<file path="config.mk">
export PLATFORM = asap7
export DESIGN_NAME = zion_rr_grant_sched
export DESIGN_NICKNAME = d
export VERILOG_FILES = /design/src/rtl/zion_rr_grant_sched.sv
export SDC_FILE = /design/constraint.sdc
export NUM_CORES = 1
export LEC_CHECK = 0
export ABC_AREA = 0
export ABC_CLOCK_PERIOD_IN_PS = 1140
export BUFFER_PORTS_ARGS = -buffer_cell BUFx2_ASAP7_75t_R
export CAP_MARGIN = 0
export CORE_ASPECT_RATIO = 0.7
export CORE_UTILIZATION = 55
export CORNER = BC
export CTS_BUF_LIST = BUFx4_ASAP7_75t_R BUFx8_ASAP7_75t_R
export DETAILED_ROUTE_END_ITERATION = 6
export PLACE_DENSITY = 0.8
export RECOVER_POWER = 100
export SYNTH_ARGS = -nofsm -noshare
export SYNTH_HDL_FRONTEND = slang
export SYNTH_SLANG_ARGS = --single-unit
export TNS_END_PERCENT = 20
</file>
<file path="constraint.sdc">
# times in ps, capacitances in fF
create_clock -name clk -period 1140 [get_ports clk]
set_input_delay 57 -clock clk [delete_from_list [all_inputs] [get_ports clk]]
set_output_delay 57 -clock clk [all_outputs]
set_load 2 [all_outputs]
</file>
<file path="src/rtl/zion_rr_grant_sched.sv">
// zion_rr_grant_sched: round-robin scheduler for one shared downstream resource.
// A grant is held until the resource signals done, the requester withdraws, or
// the hold timeout fires. On release the next winner is registered on the same
// edge, so back-to-back grants have no idle bubble.
module zion_rr_grant_sched #(
  parameter int NUM_REQ  = 8,
  parameter int IDX_W    = $clog2(NUM_REQ),
  parameter int MAX_HOLD = 255,
  parameter int CNT_W    = (MAX_HOLD == 0) ? 1 : $clog2(MAX_HOLD + 1)
) (
  input  logic               clk,
  input  logic               rst_n,
  input  logic [NUM_REQ-1:0] iReq,
  input  logic               iDone,
  output logic               oGntVld,
  output logic [IDX_W-1:0]   oGntIdx,
  output logic [NUM_REQ-1:0] oGnt,
  output logic               oTimeout
);

  typedef enum logic {IDLE, GRANT} state_t;

  // Last hold-counter value before a forced release (unused when MAX_HOLD == 0).
  localparam logic [CNT_W-1:0] HOLD_LAST = CNT_W'((MAX_HOLD == 0) ? 0 : MAX_HOLD - 1);
  // Pointer reset value makes requester 0 the first in line.
  localparam logic [IDX_W-1:0] PTR_RST   = IDX_W'(NUM_REQ - 1);

  state_t             state_reg, state_next;
  logic [IDX_W-1:0]   idx_reg, idx_next;
  logic [IDX_W-1:0]   ptr_reg, ptr_next;
  logic [CNT_W-1:0]   cnt_reg, cnt_next;
  logic               tmo_reg, tmo_next;

  logic               active;
  logic               rel_done, rel_abort, rel_tmo, rel_any;
  logic [NUM_REQ-1:0] req_mask;
  logic [IDX_W-1:0]   search_base;
  logic [2*NUM_REQ-1:0] req_dbl;
  logic [NUM_REQ-1:0] req_rot;
  logic               win_vld;
  logic [IDX_W-1:0]   win_idx;
  int                 win_off;
  int                 win_pos;

  // Release decode: done beats withdrawal, withdrawal beats timeout.
  always_comb begin
    active    = (state_reg == GRANT);
    rel_done  = active && iDone;
    rel_abort = active && !iDone && !iReq[idx_reg];
    rel_tmo   = active && !iDone && iReq[idx_reg] && (MAX_HOLD != 0) && (cnt_reg == HOLD_LAST);
    rel_any   = rel_done || rel_abort || rel_tmo;
  end

  // Rotating priority search starting just after the last-served (or just-released) index.
  always_comb begin
    req_mask = iReq;
    if (rel_any) begin
      req_mask[idx_reg] = 1'b0;
    end
    search_base = rel_any ? idx_reg : ptr_reg;
    req_dbl     = {req_mask, req_mask} >> (int'(search_base) + 1);
    req_rot     = req_dbl[NUM_REQ-1:0];
    win_vld     = 1'b0;
    win_off     = 0;
    for (int i = NUM_REQ - 1; i >= 0; i--) begin
      if (req_rot[i]) begin
        win_vld = 1'b1;
        win_off = i;
      end
    end
    win_pos = int'(search_base) + 1 + win_off;
    if (win_pos >= NUM_REQ) begin
      win_pos = win_pos - NUM_REQ;
    end
    win_idx = IDX_W'(win_pos);
  end

  // State register bank; reset drops any grant immediately.
  always_ff @(posedge clk or negedge rst_n) begin
    if (!rst_n) begin
      state_reg <= IDLE;
      idx_reg   <= '0;
      ptr_reg   <= PTR_RST;
      cnt_reg   <= '0;
      tmo_reg   <= 1'b0;
    end else begin
      state_reg <= state_next;
      idx_reg   <= idx_next;
      ptr_reg   <= ptr_next;
      cnt_reg   <= cnt_next;
      tmo_reg   <= tmo_next;
    end
  end

  // Next-state logic: grant from idle, hold/count, or release with same-edge regrant.
  always_comb begin
    state_next = state_reg;
    idx_next   = idx_reg;
    ptr_next   = ptr_reg;
    cnt_next   = cnt_reg;
    tmo_next   = 1'b0;
    case (state_reg)
      IDLE: begin
        if (win_vld) begin
          state_next = GRANT;
          idx_next   = win_idx;
          cnt_next   = '0;
        end
      end
      GRANT: begin
        if (rel_any) begin
          ptr_next = idx_reg;
          tmo_next = rel_tmo;
          cnt_next = '0;
          if (win_vld) begin
            idx_next = win_idx;
          end else begin
            state_next = IDLE;
          end
        end else if (cnt_reg != HOLD_LAST) begin
          cnt_next = cnt_reg + CNT_W'(1);
        end
      end
      default: state_next = IDLE;
    endcase
  end

  assign oGntVld  = (state_reg == GRANT);
  assign oGntIdx  = idx_reg;
  assign oTimeout = tmo_reg;

  // One-hot grant is the decode of the index, gated by grant-valid.
  for (genvar gi = 0; gi < NUM_REQ; gi++) begin : g_onehot
    assign oGnt[gi] = oGntVld && (idx_reg == IDX_W'(gi));
  end

endmodule
</file>
-- Word level (Yosys, flattened, before mapping)
Index checks and enable logic that the tools add are counted.
- logic and storage cells: 83
- bits of input ports: 11
- output and inout port bits: 13
- register bits after elaboration: 16
- add/subtract/negate cells: 4
- bitwise gates (word level): 3
- reductions and logical operators: 20
- multiplexer cells: 35
- eq/ne operators: 12
- order comparisons: 3
- shift operators: 1
- operators by type and width (kind ; number):
    2-to-1 mux 32 bit ; 7
    adder 5 x 32 -> 32 bit ; 1
    >= comparator 32 x 5 -> 1 bit, second input constant ; 1
    2-to-1 mux 8 bit ; 4
    right shift 16 x 32 -> 8 bit ; 1
    case mux 8 bit (2 select lines) ; 1
    2-to-1 mux 3 bit ; 5
    logical AND 1 bit ; 14
    2-to-1 mux 1 bit ; 14
    equality test 3 bit, second input constant ; 4
    adder 8 x 1 -> 8 bit, second input constant ; 1
    AND 8 bit ; 1
    equality test 8 bit, second input constant ; 1
    != test 8 bit, second input constant ; 1
    NOT 8 bit ; 1
    equality test 3 x 2 -> 1 bit, second input constant ; 2
    case mux 3 bit (2 select lines) ; 1
    adder 3 x 1 -> 4 bit, second input constant ; 1
    < comparator 3 x 4 -> 1 bit, second input constant ; 1
    binary-select mux 1 bit (select 3 bit) ; 1
    demux 1 bit (select 3 bit) ; 1
    equality test 3 x 1 -> 1 bit, second input constant ; 1
    >= comparator 3 x 1 -> 1 bit, second input constant ; 1
    zero test 3 bit ; 1
    other kinds (9) ; 11

-- Depth between registers and ports, before layout
Gate-level depths: netlist (run 1).
- depth in word-level cells: 23
- mapped depth: 22
- depth with buffers taken out: 19

-- Worst setup path before layout (run 1)
No wires, ideal clock.
- path type: flip-flop to flip-flop
- start: register idx_reg[1], in the netlist oGntIdx[1]
- end: register idx_reg[2], in the netlist oGntIdx[2]
- arrival: 443.7 ps
- setup slack: 681.7 ps
- setup time: 14.7 ps
- stages on the path, launching flop included: 22
- required time: 1125.3 ps
- clock period less this slack: 458.3 ps
- path through: DFFASRHQNx1 > BUFx6f > NOR2x2 > AO21x1 > AOI221x1 > AOI211x1 > BUFx6f > BUFx4f > OA211x2 > AOI21x1 > AND5x1 > AO21x1 > OA31x2 > OA21x2 > OA211x2 > OR2x2 > NAND2x1 > FAx1 > XNOR2x2 > XNOR2x2 > XNOR2x2 > OA21x2
- cells in the longest elaborated chain, start to end: 23
- RTL lines (item ; RTL line ; text):
    start: declaration ; 29 ; logic [IDX_W-1:0] idx_reg, idx_next;
    start signal: assignment ; 88 ; idx_reg <= idx_next;
    binary-select mux 1 bit (select 3 bit) ; 49, 50 ;
    2-to-1 mux 1 bit (implied by the code) ; 49, 50 ;
    zero test 1 bit ; 49 ; rel_abort = active && !iDone && !iReq[idx_reg];
    logical AND 1 bit ; 49 ;
    logical OR 1 bit (2 in a row) ; 51 ; rel_any = rel_done || rel_abort || rel_tmo;
    2-to-1 mux 3 bit ; - ;
    adder 3 x 1 -> 4 bit ; 61, 71 ;
    right shift 16 x 32 -> 8 bit ; 61 ; req_dbl = {req_mask, req_mask} >> (int'(search_base) + 1);
    2-to-1 mux 3 bit ; 66 ; if (req_rot[i]) begin
    2-to-1 mux 32 bit (7 in a row) ; 66 ;
    adder 5 x 32 -> 32 bit ; 71 ; win_pos = int'(search_base) + 1 + win_off;
    >= comparator 32 x 5 -> 1 bit / subtractor 3 x 1 -> 3 bit (equally long branches) ; 72, 73 ;
    2-to-1 mux 3 bit ; 72 ; if (win_pos >= NUM_REQ) begin
    2-to-1 mux 3 bit ; 104, 115 ;
    2-to-1 mux 3 bit ; 111 ; if (rel_any) begin
    case mux 3 bit (2 select lines) ; 102 ; case (state_reg)
Parallel ways exist; a longest one is shown, timed or not. The select of a mux whose other input is x is not followed.
A chain may end at the register's enable or synchronous reset.

-- Final worst setup path (run 1)
Same ends and word-level chain as after synthesis.

==> impl_results.md, run 1 <==
* Outcome: completed
* Worst slew pin tran at 175 ps
* Row count at 20
* Yosys cell types at 40
* Final setup violating endpoints at 0
* CTS max path bufs at 2
* Cell accounting for the most synthesized area: DFFASRHQNx1
* Critical-path top delay cell: AOI211x1
* ANT nets after route at 0
* Top cells by area, synth: DFFASRHQNx1, AO21x1, OA211x2
* GRT overflow at 0
* Slew Viols, Final at 0
* Required time of the critical path at 1167 ps
* 1st-iter DRT viols at 67
* Synthesized instance count at 214
* H-tree depth at 1
* Die area at 79.1 sq um
* Synth cell count leaders: AO21x1, INVx1, DFFASRHQNx1, OA211x2, OA21x2
* Worst path max stage delay at 88 ps
* TNS Setup at 0 ps
* I/O pins at 24
* Worst-path clk slew at ~15 ps
* Port bufs at 23
* Flops & latches, synth at 16
* Fin Clk Skew at between 1.5 and 2 ps
* Post-CTS Setup Bufs at 0
* Ys flop type: DFFASRHQNx1
* Starting Density at approximately three fifths
* Sequential element share of the synthesized area at 23.4%
* Detailed Place HPWL at 416 microns
* Clk root buf: BUFx4
* Crit-path leading delay family: compound AO/OA/AOI/OAI gates
* Crit start category: register
* Area Growth Syn to Fin at 9.26%
* Post-route minimum period at 660 ps
* Share of layout cells above drive strength 1 at between 30% and 40%
* Crit path DAT at approximately 690 ps
* Post-synth top area share at between 20% and 30%
* Die X at 10.2 microns
* Most frequent CP cell: XNOR2x2
* Class of the worst hold path: in -> async
* Ys async rst share at 100%
* Synth warn at 1
* First-pass GRT wire length at 888 microns
* DRC violations left at 0
* Worst Path Max Fanout at 21
* Clock buffer count from CTS at 3
* Mapped Area at 26.0 sq um
* Buf/Inv on CP at 2
* Largest net degree at the start of global routing at 22
* GPL Wtd Cong at between 0.5 and 0.6
* Avg WL per Cell at roughly 1.9 microns
* CTS tree: built
* Avg Cell Area, Syn at 0.121 sq um
* Most numerous cell in the Yosys netlist: AO21x1
* GRT Util Overall at ~8.6%
* Hold Fails Final Rpt at 0
* Cts-stage hold buffer count at 0
* Max_cap viols at 0
* Final nets at roughly 260
* CORE AREA at 44.0 sq um
* Cts repair resizes at 0
* CP endpoint kind: register
* Max reg flops at 8
* Kind of critical path: reg -> reg
* Skew-Pair Late Insertion Delay at ~38 ps
* Die height at 7.75 microns
* Critical Path, Cell by Cell: INVx1, AO21x1, AOI221x1, AOI211x1, OR2x2, NAND2x1, INVx1, AND2x2, AO21x1, OA31x2, OA21x2, OA211x2, OR2x2, NAND2x1, FAx1, XNOR2x2, XNOR2x2, XNOR2x2, OA21x2
* Via Count at around 2,100
* ANT cells at 0
* Unrepaired setup endpoints after global routing: no
* Drt first pass iters at 4
* Slew headroom at 45.2%
* Routed vias/inst at 7.56
* Clock Sinks at 16
* Final core occ at 64.4%
* Part of the cycle the worst path needs at 57.9%
* Routed Wire Length at 533 microns
* Vias in the first global route at 1,855
* Fmax at between 1500 and 2000 MHz
path summary, 6_finish.rpt:
check	start	to	slack (ps)	depth (start not counted)
setup / recovery	oGntIdx[1]$_DFFE_PN0P_	oGntIdx[2]$_DFFE_PN0P_	480	19
setup reg to reg	oGntIdx[1]$_DFFE_PN0P_	oGntIdx[2]$_DFFE_PN0P_	480	19
hold / removal	rst_n	cnt_reg[5]$_DFFE_PN0P_	23	1
min in group clk	cnt_reg[6]$_DFFE_PN0P_	cnt_reg[6]$_DFFE_PN0P_	53	2
hold reg to reg	cnt_reg[6]$_DFFE_PN0P_	cnt_reg[6]$_DFFE_PN0P_	53	2
max in group asynchronous	rst_n	ptr_reg[0]$_DFFE_PN1P_	1086	1
final cells by class:
type,count,area (sq um)
Sequential cell,16,6.07
Clock buffer,4,0.481
Inverter,21,0.919
Fill cell,268,15.7
Timing Repair Buffer,23,1.68
Multi-Input combinational cell,164,17.4
Tap cell,40,1.17
Tie cell,16,0.700
routing by layer:
layer | vias to the layer above | routed length (microns) | GRT usage [%]
M3 | 179 | 216 | 14.0
M1 | 812 | - | -
M6 | 0 | 0 | 0
M5 | 0 | 6 | 0.941
M4 | 14 | 92 | 3.92
M2 | 1143 | 218 | 23.7
M7 | - | 0 | 0
through the flow:
step	instances	area, sq um	worst slack [ps]	hold slack [ps]
2_1_floorplan	229	26.6	682	31.2
3_3_place_gp	280	28.1	518	52.2
3_5_place_dp	280	28.1	509	52.5
4_1_cts	284	28.6	506	25.0
5_1_grt	284	28.4	461	23.8
6_report	284	28.4	480	22.6
layout by cell type (no fill, tap or decap), types with 2 or more instances in the layout:
master / Yosys / routed
OA31x2: 2 / 2
OA21x2: 14 / 14
NAND2x2: 3 / 2
BUFx2: 3 / 23
AO21x2: 3 / 3
XNOR2x2: 4 / 4
TIEHIx1: 1 / 16
AND4x1: 3 / 3
OR3x1: 11 / 11
AOI21x1: 5 / 5
AO32x1: 4 / 4
INVx1: 19 / 21
AO21x1: 24 / 24
OA211x2: 15 / 15
NOR3x1: 3 / 3
NOR2x1: 6 / 7
AOI221x1: 2 / 2
AND3x1: 13 / 13
OR4x1: 4 / 4
OAI21x1: 5 / 5
OR2x2: 10 / 10
AND2x2: 9 / 9
DFFASRHQNx1: 16 / 16
NAND2x1: 13 / 14
BUFx4: 0 / 3
kinds of logic (layout without fill, tap and decap cells):
| kind of cell | after synthesis | count (layout) | synth area share (%) |
|---|---|---|---|
| other cells | 1 | 16 | 0.168 |
| flops | 16 | 16 | 23.4 |
| fa+ha+maj | 1 | 1 | 0.786 |
| compound gates | 79 | 79 | 34.3 |
| buf+inv | 33 | 48 | 9.15 |
| simple gates | 80 | 80 | 29.8 |
| xor+xnor | 4 | 4 | 2.47 |
Power of run 1 is not shown: default switching activity piles up to over one toggle a cycle in this logic, so the estimate is an artifact.
==> inputs of run 2 (changes only) <==
Settings changed: ABC_CLOCK_PERIOD_IN_PS 1140 to 640.
Clock period 1140 ps to 640 ps, I/O delays scaled along.
==> impl_results.md, run 2 (same netlist as run 1, synthesis figures left out) <==
* Slew headroom at 73.1%
* Cts repair resizes at 0
* H-tree depth at 1
* DRC violations left at 0
* Worst slew pin tran at between 80 and 90 ps
* Crit start category: register
* Slew Viols, Final at 0
* Final nets at 259
* CORE AREA at 44.0 sq um
* Class of the worst hold path: in -> async
* Cts-stage hold buffer count at 0
* Register area at 6.07 sq um
* ANT nets after route at 0
* Fmax at 1710 MHz
* WL M3 at 218 microns
* Worst Path Max Fanout at 16
* Post-route minimum period at roughly 600 ps
* Most frequent cells in the layout: BUFx2, AO21x1, INVx1
* Max reg flops at 8
* Die height at between 7 and 8 microns
* Outcome: completed
* 1st-iter DRT viols at 67
* Drt first pass iters at 3
* Setup crit start: oGntIdx[0]$_DFFE_PN0P_
* Routed Wire Length at roughly 530 microns
* Skew-Pair Late Insertion Delay at around 37 ps
* Clk root buf: BUFx4
* CTS tree: built
* Row count at 20
* Required time of the critical path at between 600 and 700 ps
* Final setup violating endpoints at 0
* Starting Density at 59.0%
* Die area at 79.1 sq um
* ANT cells at 0
* Fin Clk Skew at 1.85 ps
* GRT Util Overall at 8.57%
* Detailed Place HPWL at 415 microns
* GPL Wtd Cong at 0.563
* Vias in the first global route at 1,936
* Reg2reg path depth at 19
* Largest net degree at the start of global routing at 17
* Hold Fails Final Rpt at 0
* FF-to-FF Start: oGntIdx[0]$_DFFE_PN0P_
* I/O pins at 24
* Share of layout cells above drive strength 1 at 37.0%
* GRT overflow at 0
* TNS Setup at 0 ps
* Clock buffer count from CTS at 3
* Crit path DAT at 610 ps
* Die X at 10.2 microns
* Max_cap viols at 0
* Via Count at 2,125
* WL M4 at 90 microns
* CP endpoint kind: register
* CTS max path bufs at 2
* Area Growth Syn to Fin at 9.83%
* WL M2 at 220 microns
* Unrepaired setup endpoints after global routing: no
* Part of the cycle the worst path needs at 91.2%
* Footprint of the multi-input gates at 17.4 sq um
* Clock Sinks at 16
* Commonest non-fill, non-tap cell in the layout: BUFx2
* Routed vias/inst at 7.43
* Worst-path clk slew at between 10 and 15 ps
* Port bufs at 23
* Avg WL per Cell at 1.86 microns
* Kind of critical path: reg -> reg
* Filler Cell Count at 259
* First-pass GRT wire length at between 800 and 900 microns
* Post-CTS Setup Bufs at 0
run 2: routing by layer:
layer	vias to the layer above	global-route usage, %	part of all wire [%]
M1	816	-	-
M2	1146	22.9	41
M3	156	14.5	41
M4	7	4.19	17
M5	0	0.554	0.56
M6	0	0	0
M7	-	0	0
run 2: final timing paths:
path | slack, ps | to
setup reg to reg | 56 | oGntIdx[2]$_DFFE_PN0P_
min in group clk | 32 | oTimeout$_DFF_PN0_
max in group asynchronous | 610 | ptr_reg[0]$_DFFE_PN1P_
hold / removal | 0.2 | cnt_reg[5]$_DFFE_PN0P_
hold reg to reg | 53 | cnt_reg[6]$_DFFE_PN0P_
setup / recovery | 56 | oGntIdx[2]$_DFFE_PN0P_
run 2: critical path, stage by stage, from the launching register on:
cell and delay (ps):
DFFASRHQNx1 68, INVx1 39, AND4x1 20, AOI221x1 21
AOI211x1 46, OR2x2 35, NAND2x1 42, INVx1 53
AND2x2 30, AO21x1 18, OA31x2 17, OA21x2 18
OA211x2 24, OR2x2 19, NAND2x1 11, FAx1 18
XNOR2x2 24, XNOR2x2 25, XNOR2x2 20, OA21x2 14
run 2: per-stage QoR:
stage | std cells | hold WS, ps | area (sq um) | utilization [%] | worst slack [ps]
finish | 286 | 0.181 | 28.5 | 64.8 | 56.1
global route | 286 | 0.712 | 28.5 | 64.8 | 32.8
CTS | 286 | 0.524 | 28.7 | 65.3 | 78.8
detailed placement | 282 | 39.5 | 28.3 | 64.2 | 80.9
global placement | 282 | 39.4 | 28.3 | 64.2 | 86.3
floorplan | 229 | 6.21 | 26.6 | - | 182
run 2: cell type report:
type	count	share of cell area (%)
clock buffer	4	1.69
multi-input combinational	164	60.9
sequential	16	21.3
inverter	21	3.22
timing repair buffer	25	6.39
tie	16	2.45
tap	40	4.09
Power of run 2 is left out for the same reason.
==> inputs of run 3 (changes only) <==
Settings changed: ABC_AREA 0 to 1.
==> impl_results.md, run 3 <==
* Clock buffer count from CTS at 3
* Sequential element share of the synthesized area at between 20% and 30%
* Crit-path leading delay family: compound AO/OA/AOI/OAI gates
* Crit start category: register
* Post-CTS Setup Bufs at 0
* Fmax at 1730 MHz
* PD cells at 18,200 mW/mm^2
* Slew Viols, Final at 0
* Most numerous cell in the Yosys netlist: NAND2x1
* Top cells by area, synth: DFFASRHQNx1, OAI21x1, NAND2x1
* GRT overflow at 0
* Via Count at 2,182
* Reg2reg path depth at 23
* Synth warn at 1
* Area Growth Syn to Fin at 9.37%
* Buf/Inv on CP at 3
* Setup crit start: oGntIdx[0]$_DFFE_PN0P_
* FF-to-FF Start: oGntIdx[0]$_DFFE_PN0P_
* Part of the cycle the worst path needs at 90.5%
* I/O pins at 24
* Routed vias/inst at around 6.5
* Cell accounting for the most synthesized area: DFFASRHQNx1
* Avg WL per Cell at 1.64 microns
* CP endpoint kind: register
* Detailed Place HPWL at approximately 460 microns
* Post-synth top area share at just over 20%
* Yosys cell types at 28
* Critical Path, Cell by Cell: INVx1, NOR2x1, NAND2x1, NAND2x1, OAI21x1, OAI21x1, NAND2x1, OR2x2, OA21x2, INVx1, OA21x2, NOR2x1, AOI21x1, OAI21x1, NAND2x1, AO21x1, FAx1, XOR2x2, XOR2x2, INVx1, OA21x2, OAI21x1, NAND2x1
* Vias in the first global route at approximately 1,900
* Starting Density at 57.0%
* First-pass GRT wire length at 912 microns
* Mapped Area at 29.2 sq um
* Fin Clk Skew at 2.29 ps
* Worst Path Max Fanout at 14
* Final setup violating endpoints at 0
* Worst slew pin tran at 96.4 ps
* Non-filler cells, final at 335
* Most frequent CP cell: NAND2x1
* M4 usage at 2.85%
* Flops & latches, synth at 16
* Clock Sinks at 16
* CTS tree: built
* Ys async rst share at 100%
* Hold Fails Final Rpt at 0
* GPL Wtd Cong at 0.603
* R2R Setup Slk at 60 ps
* Die X at 10.7 microns
* Share of layout cells above drive strength 1 at about a fifth
* ANT cells at 0
* Drt first pass iters at 3
* Worst-path clk slew at 15 ps
* Die area at 86.8 sq um
* Ys flop type: DFFASRHQNx1
* Routed Wire Length at 551 microns
* DRC violations left at 0
* Post-route minimum period at 580 ps
* Synthesized instance count at 259
* M3 Resource Use GR at around 13%
* Critical-path top delay cell: DFFASRHQNx1
* Row count at 22
* H-tree depth at 1
* Placed cells at 330
* Kind of critical path: reg -> reg
* Commonest non-fill, non-tap cell in the layout: NAND2x1
* GRT M2 Usage at 22.6%
* Clk root buf: BUFx4
* Port bufs at 23
* Max_cap viols at 0
* Maximum VDD drop at 0.00459 V
* ANT nets after route at 0
* Required time of the critical path at 666 ps
* TNS Setup at 0 ps
* Max reg flops at 8
* Outcome: completed
* Worst path max stage delay at 75 ps
* CTS max path bufs at 2
* Leakage power at between 15 and 20 nW
* Largest net degree at the start of global routing at 17
* Cts repair resizes at 0
* Synth cell count leaders: NAND2x1, OAI21x1, INVx1, AOI21x1, AND3x1
* 1st-iter DRT viols at 38
* Skew-Pair Late Insertion Delay at 38 ps
* Crit path DAT at ~610 ps
* Most frequent cells in the layout: NAND2x1, INVx1, OAI21x1
* Worst R2R End: oGntIdx[2]$_DFFE_PN0P_
* Class of the worst hold path: in -> async
* Avg Cell Area, Syn at 0.113 sq um
* Busiest metal layer after global routing: M2
* GRT Util Overall at 8.03%
* Final nets at 304
* Unrepaired setup endpoints after global routing: no
* Die height at 8.10 microns
* CORE AREA at roughly 50 sq um
* Slew headroom at 69.9%
==> run 3: layer usage <==
metal	routed length, microns	part of all wire [%]	vias to the layer above
M5	7	1.3	0
M6	0	0	0
M7	0	0	-
M3	222	40	139
M1	-	-	885
M4	89	16	7
M2	231	42	1151
==> run 3: worst max-delay path by stage <==
stage	endpoint	slack, ps	cells after the start
3_3_place_gp	oGntIdx[2]$_DFFE_PN0P_	103	25
3_5_place_dp	oGntIdx[2]$_DFFE_PN0P_	95	25
4_1_cts	oGntIdx[2]$_DFFE_PN0P_	92	25
6_report	oGntIdx[2]$_DFFE_PN0P_	60	23
2_1_floorplan	oGntIdx[2]$_DFFE_PN0P_	198	25
5_1_grt	oGntIdx[2]$_DFFE_PN0P_	39	24
==> run 3: worst reg2reg max path, delay by kind of cell (launching register included) <==
kind / cells / stage delay, ps
adder cells (fa/ha/maj): 1 / 19
AO/OA/AOI/OAI: 9 / 164
buffers and inverters: 3 / 98
XOR/XNOR: 2 / 49
AND/OR/NAND/NOR: 8 / 163
flip-flops: 1 / 75
==> run 3: stage by stage <==
stage                     setup WS, ps  cell area, sq um  total power [W]  hold slack [ps]  utilization (%)
after floorplan                    198              29.9         0.000531             6.21                -
after global placement             103              31.7         0.000559             37.7             61.8
after detailed placement          95.0              31.7         0.000562             38.5             61.8
after CTS                         91.5              32.3         0.000595             10.2             62.8
after global routing              38.8              32.0         0.000607             9.03             62.3
final                             60.5              32.0         0.000582             8.81             62.3
==> run 3: cell families after synthesis <==
| group | synth area share (%) |
|---|---|
| AND/OR/NAND/NOR | 38.2 |
| AO/OA/AOI/OAI | 27.4 |
| buffers and inverters | 10.6 |
| flip-flops | 20.7 |
| XOR/XNOR | 2.19 |
| adder cells (fa/ha/maj) | 0.698 |
| other | 0.150 |
==> run 3: timing repair <==
action                                  CTS  global route
endpoints found under the hold margin     5             0
hold buffers                              1             0
endpoints found under the setup margin    0             0
==> run 3: layout make-up <==
| type | count | area, sq um |
|---|---|---|
| clock buffer | 4 | 0.481 |
| multi-input combinational | 191 | 19.9 |
| tie | 16 | 0.700 |
| tap | 44 | 1.28 |
| sequential | 16 | 6.07 |
| fill | 295 | 19.3 |
| timing repair buffer | 24 | 1.75 |
| inverter | 40 | 1.79 |
==> run 3: power breakdown <==
| part | total, W | internal [W] | switching (W) | leakage, nW |
|---|---|---|---|---|
| Combinational | 0.000483 | 0.000187 | 0.000296 | 15.0 |
| Clock | 0.0000307 | 0.0000182 | 0.0000125 | 0.381 |
| Sequential | 0.0000680 | 0.0000470 | 0.0000211 | 1.74 |
| Total | 0.000582 | 0.000252 | 0.000330 | 17.1 |
(Power assumes the default switching activity.)
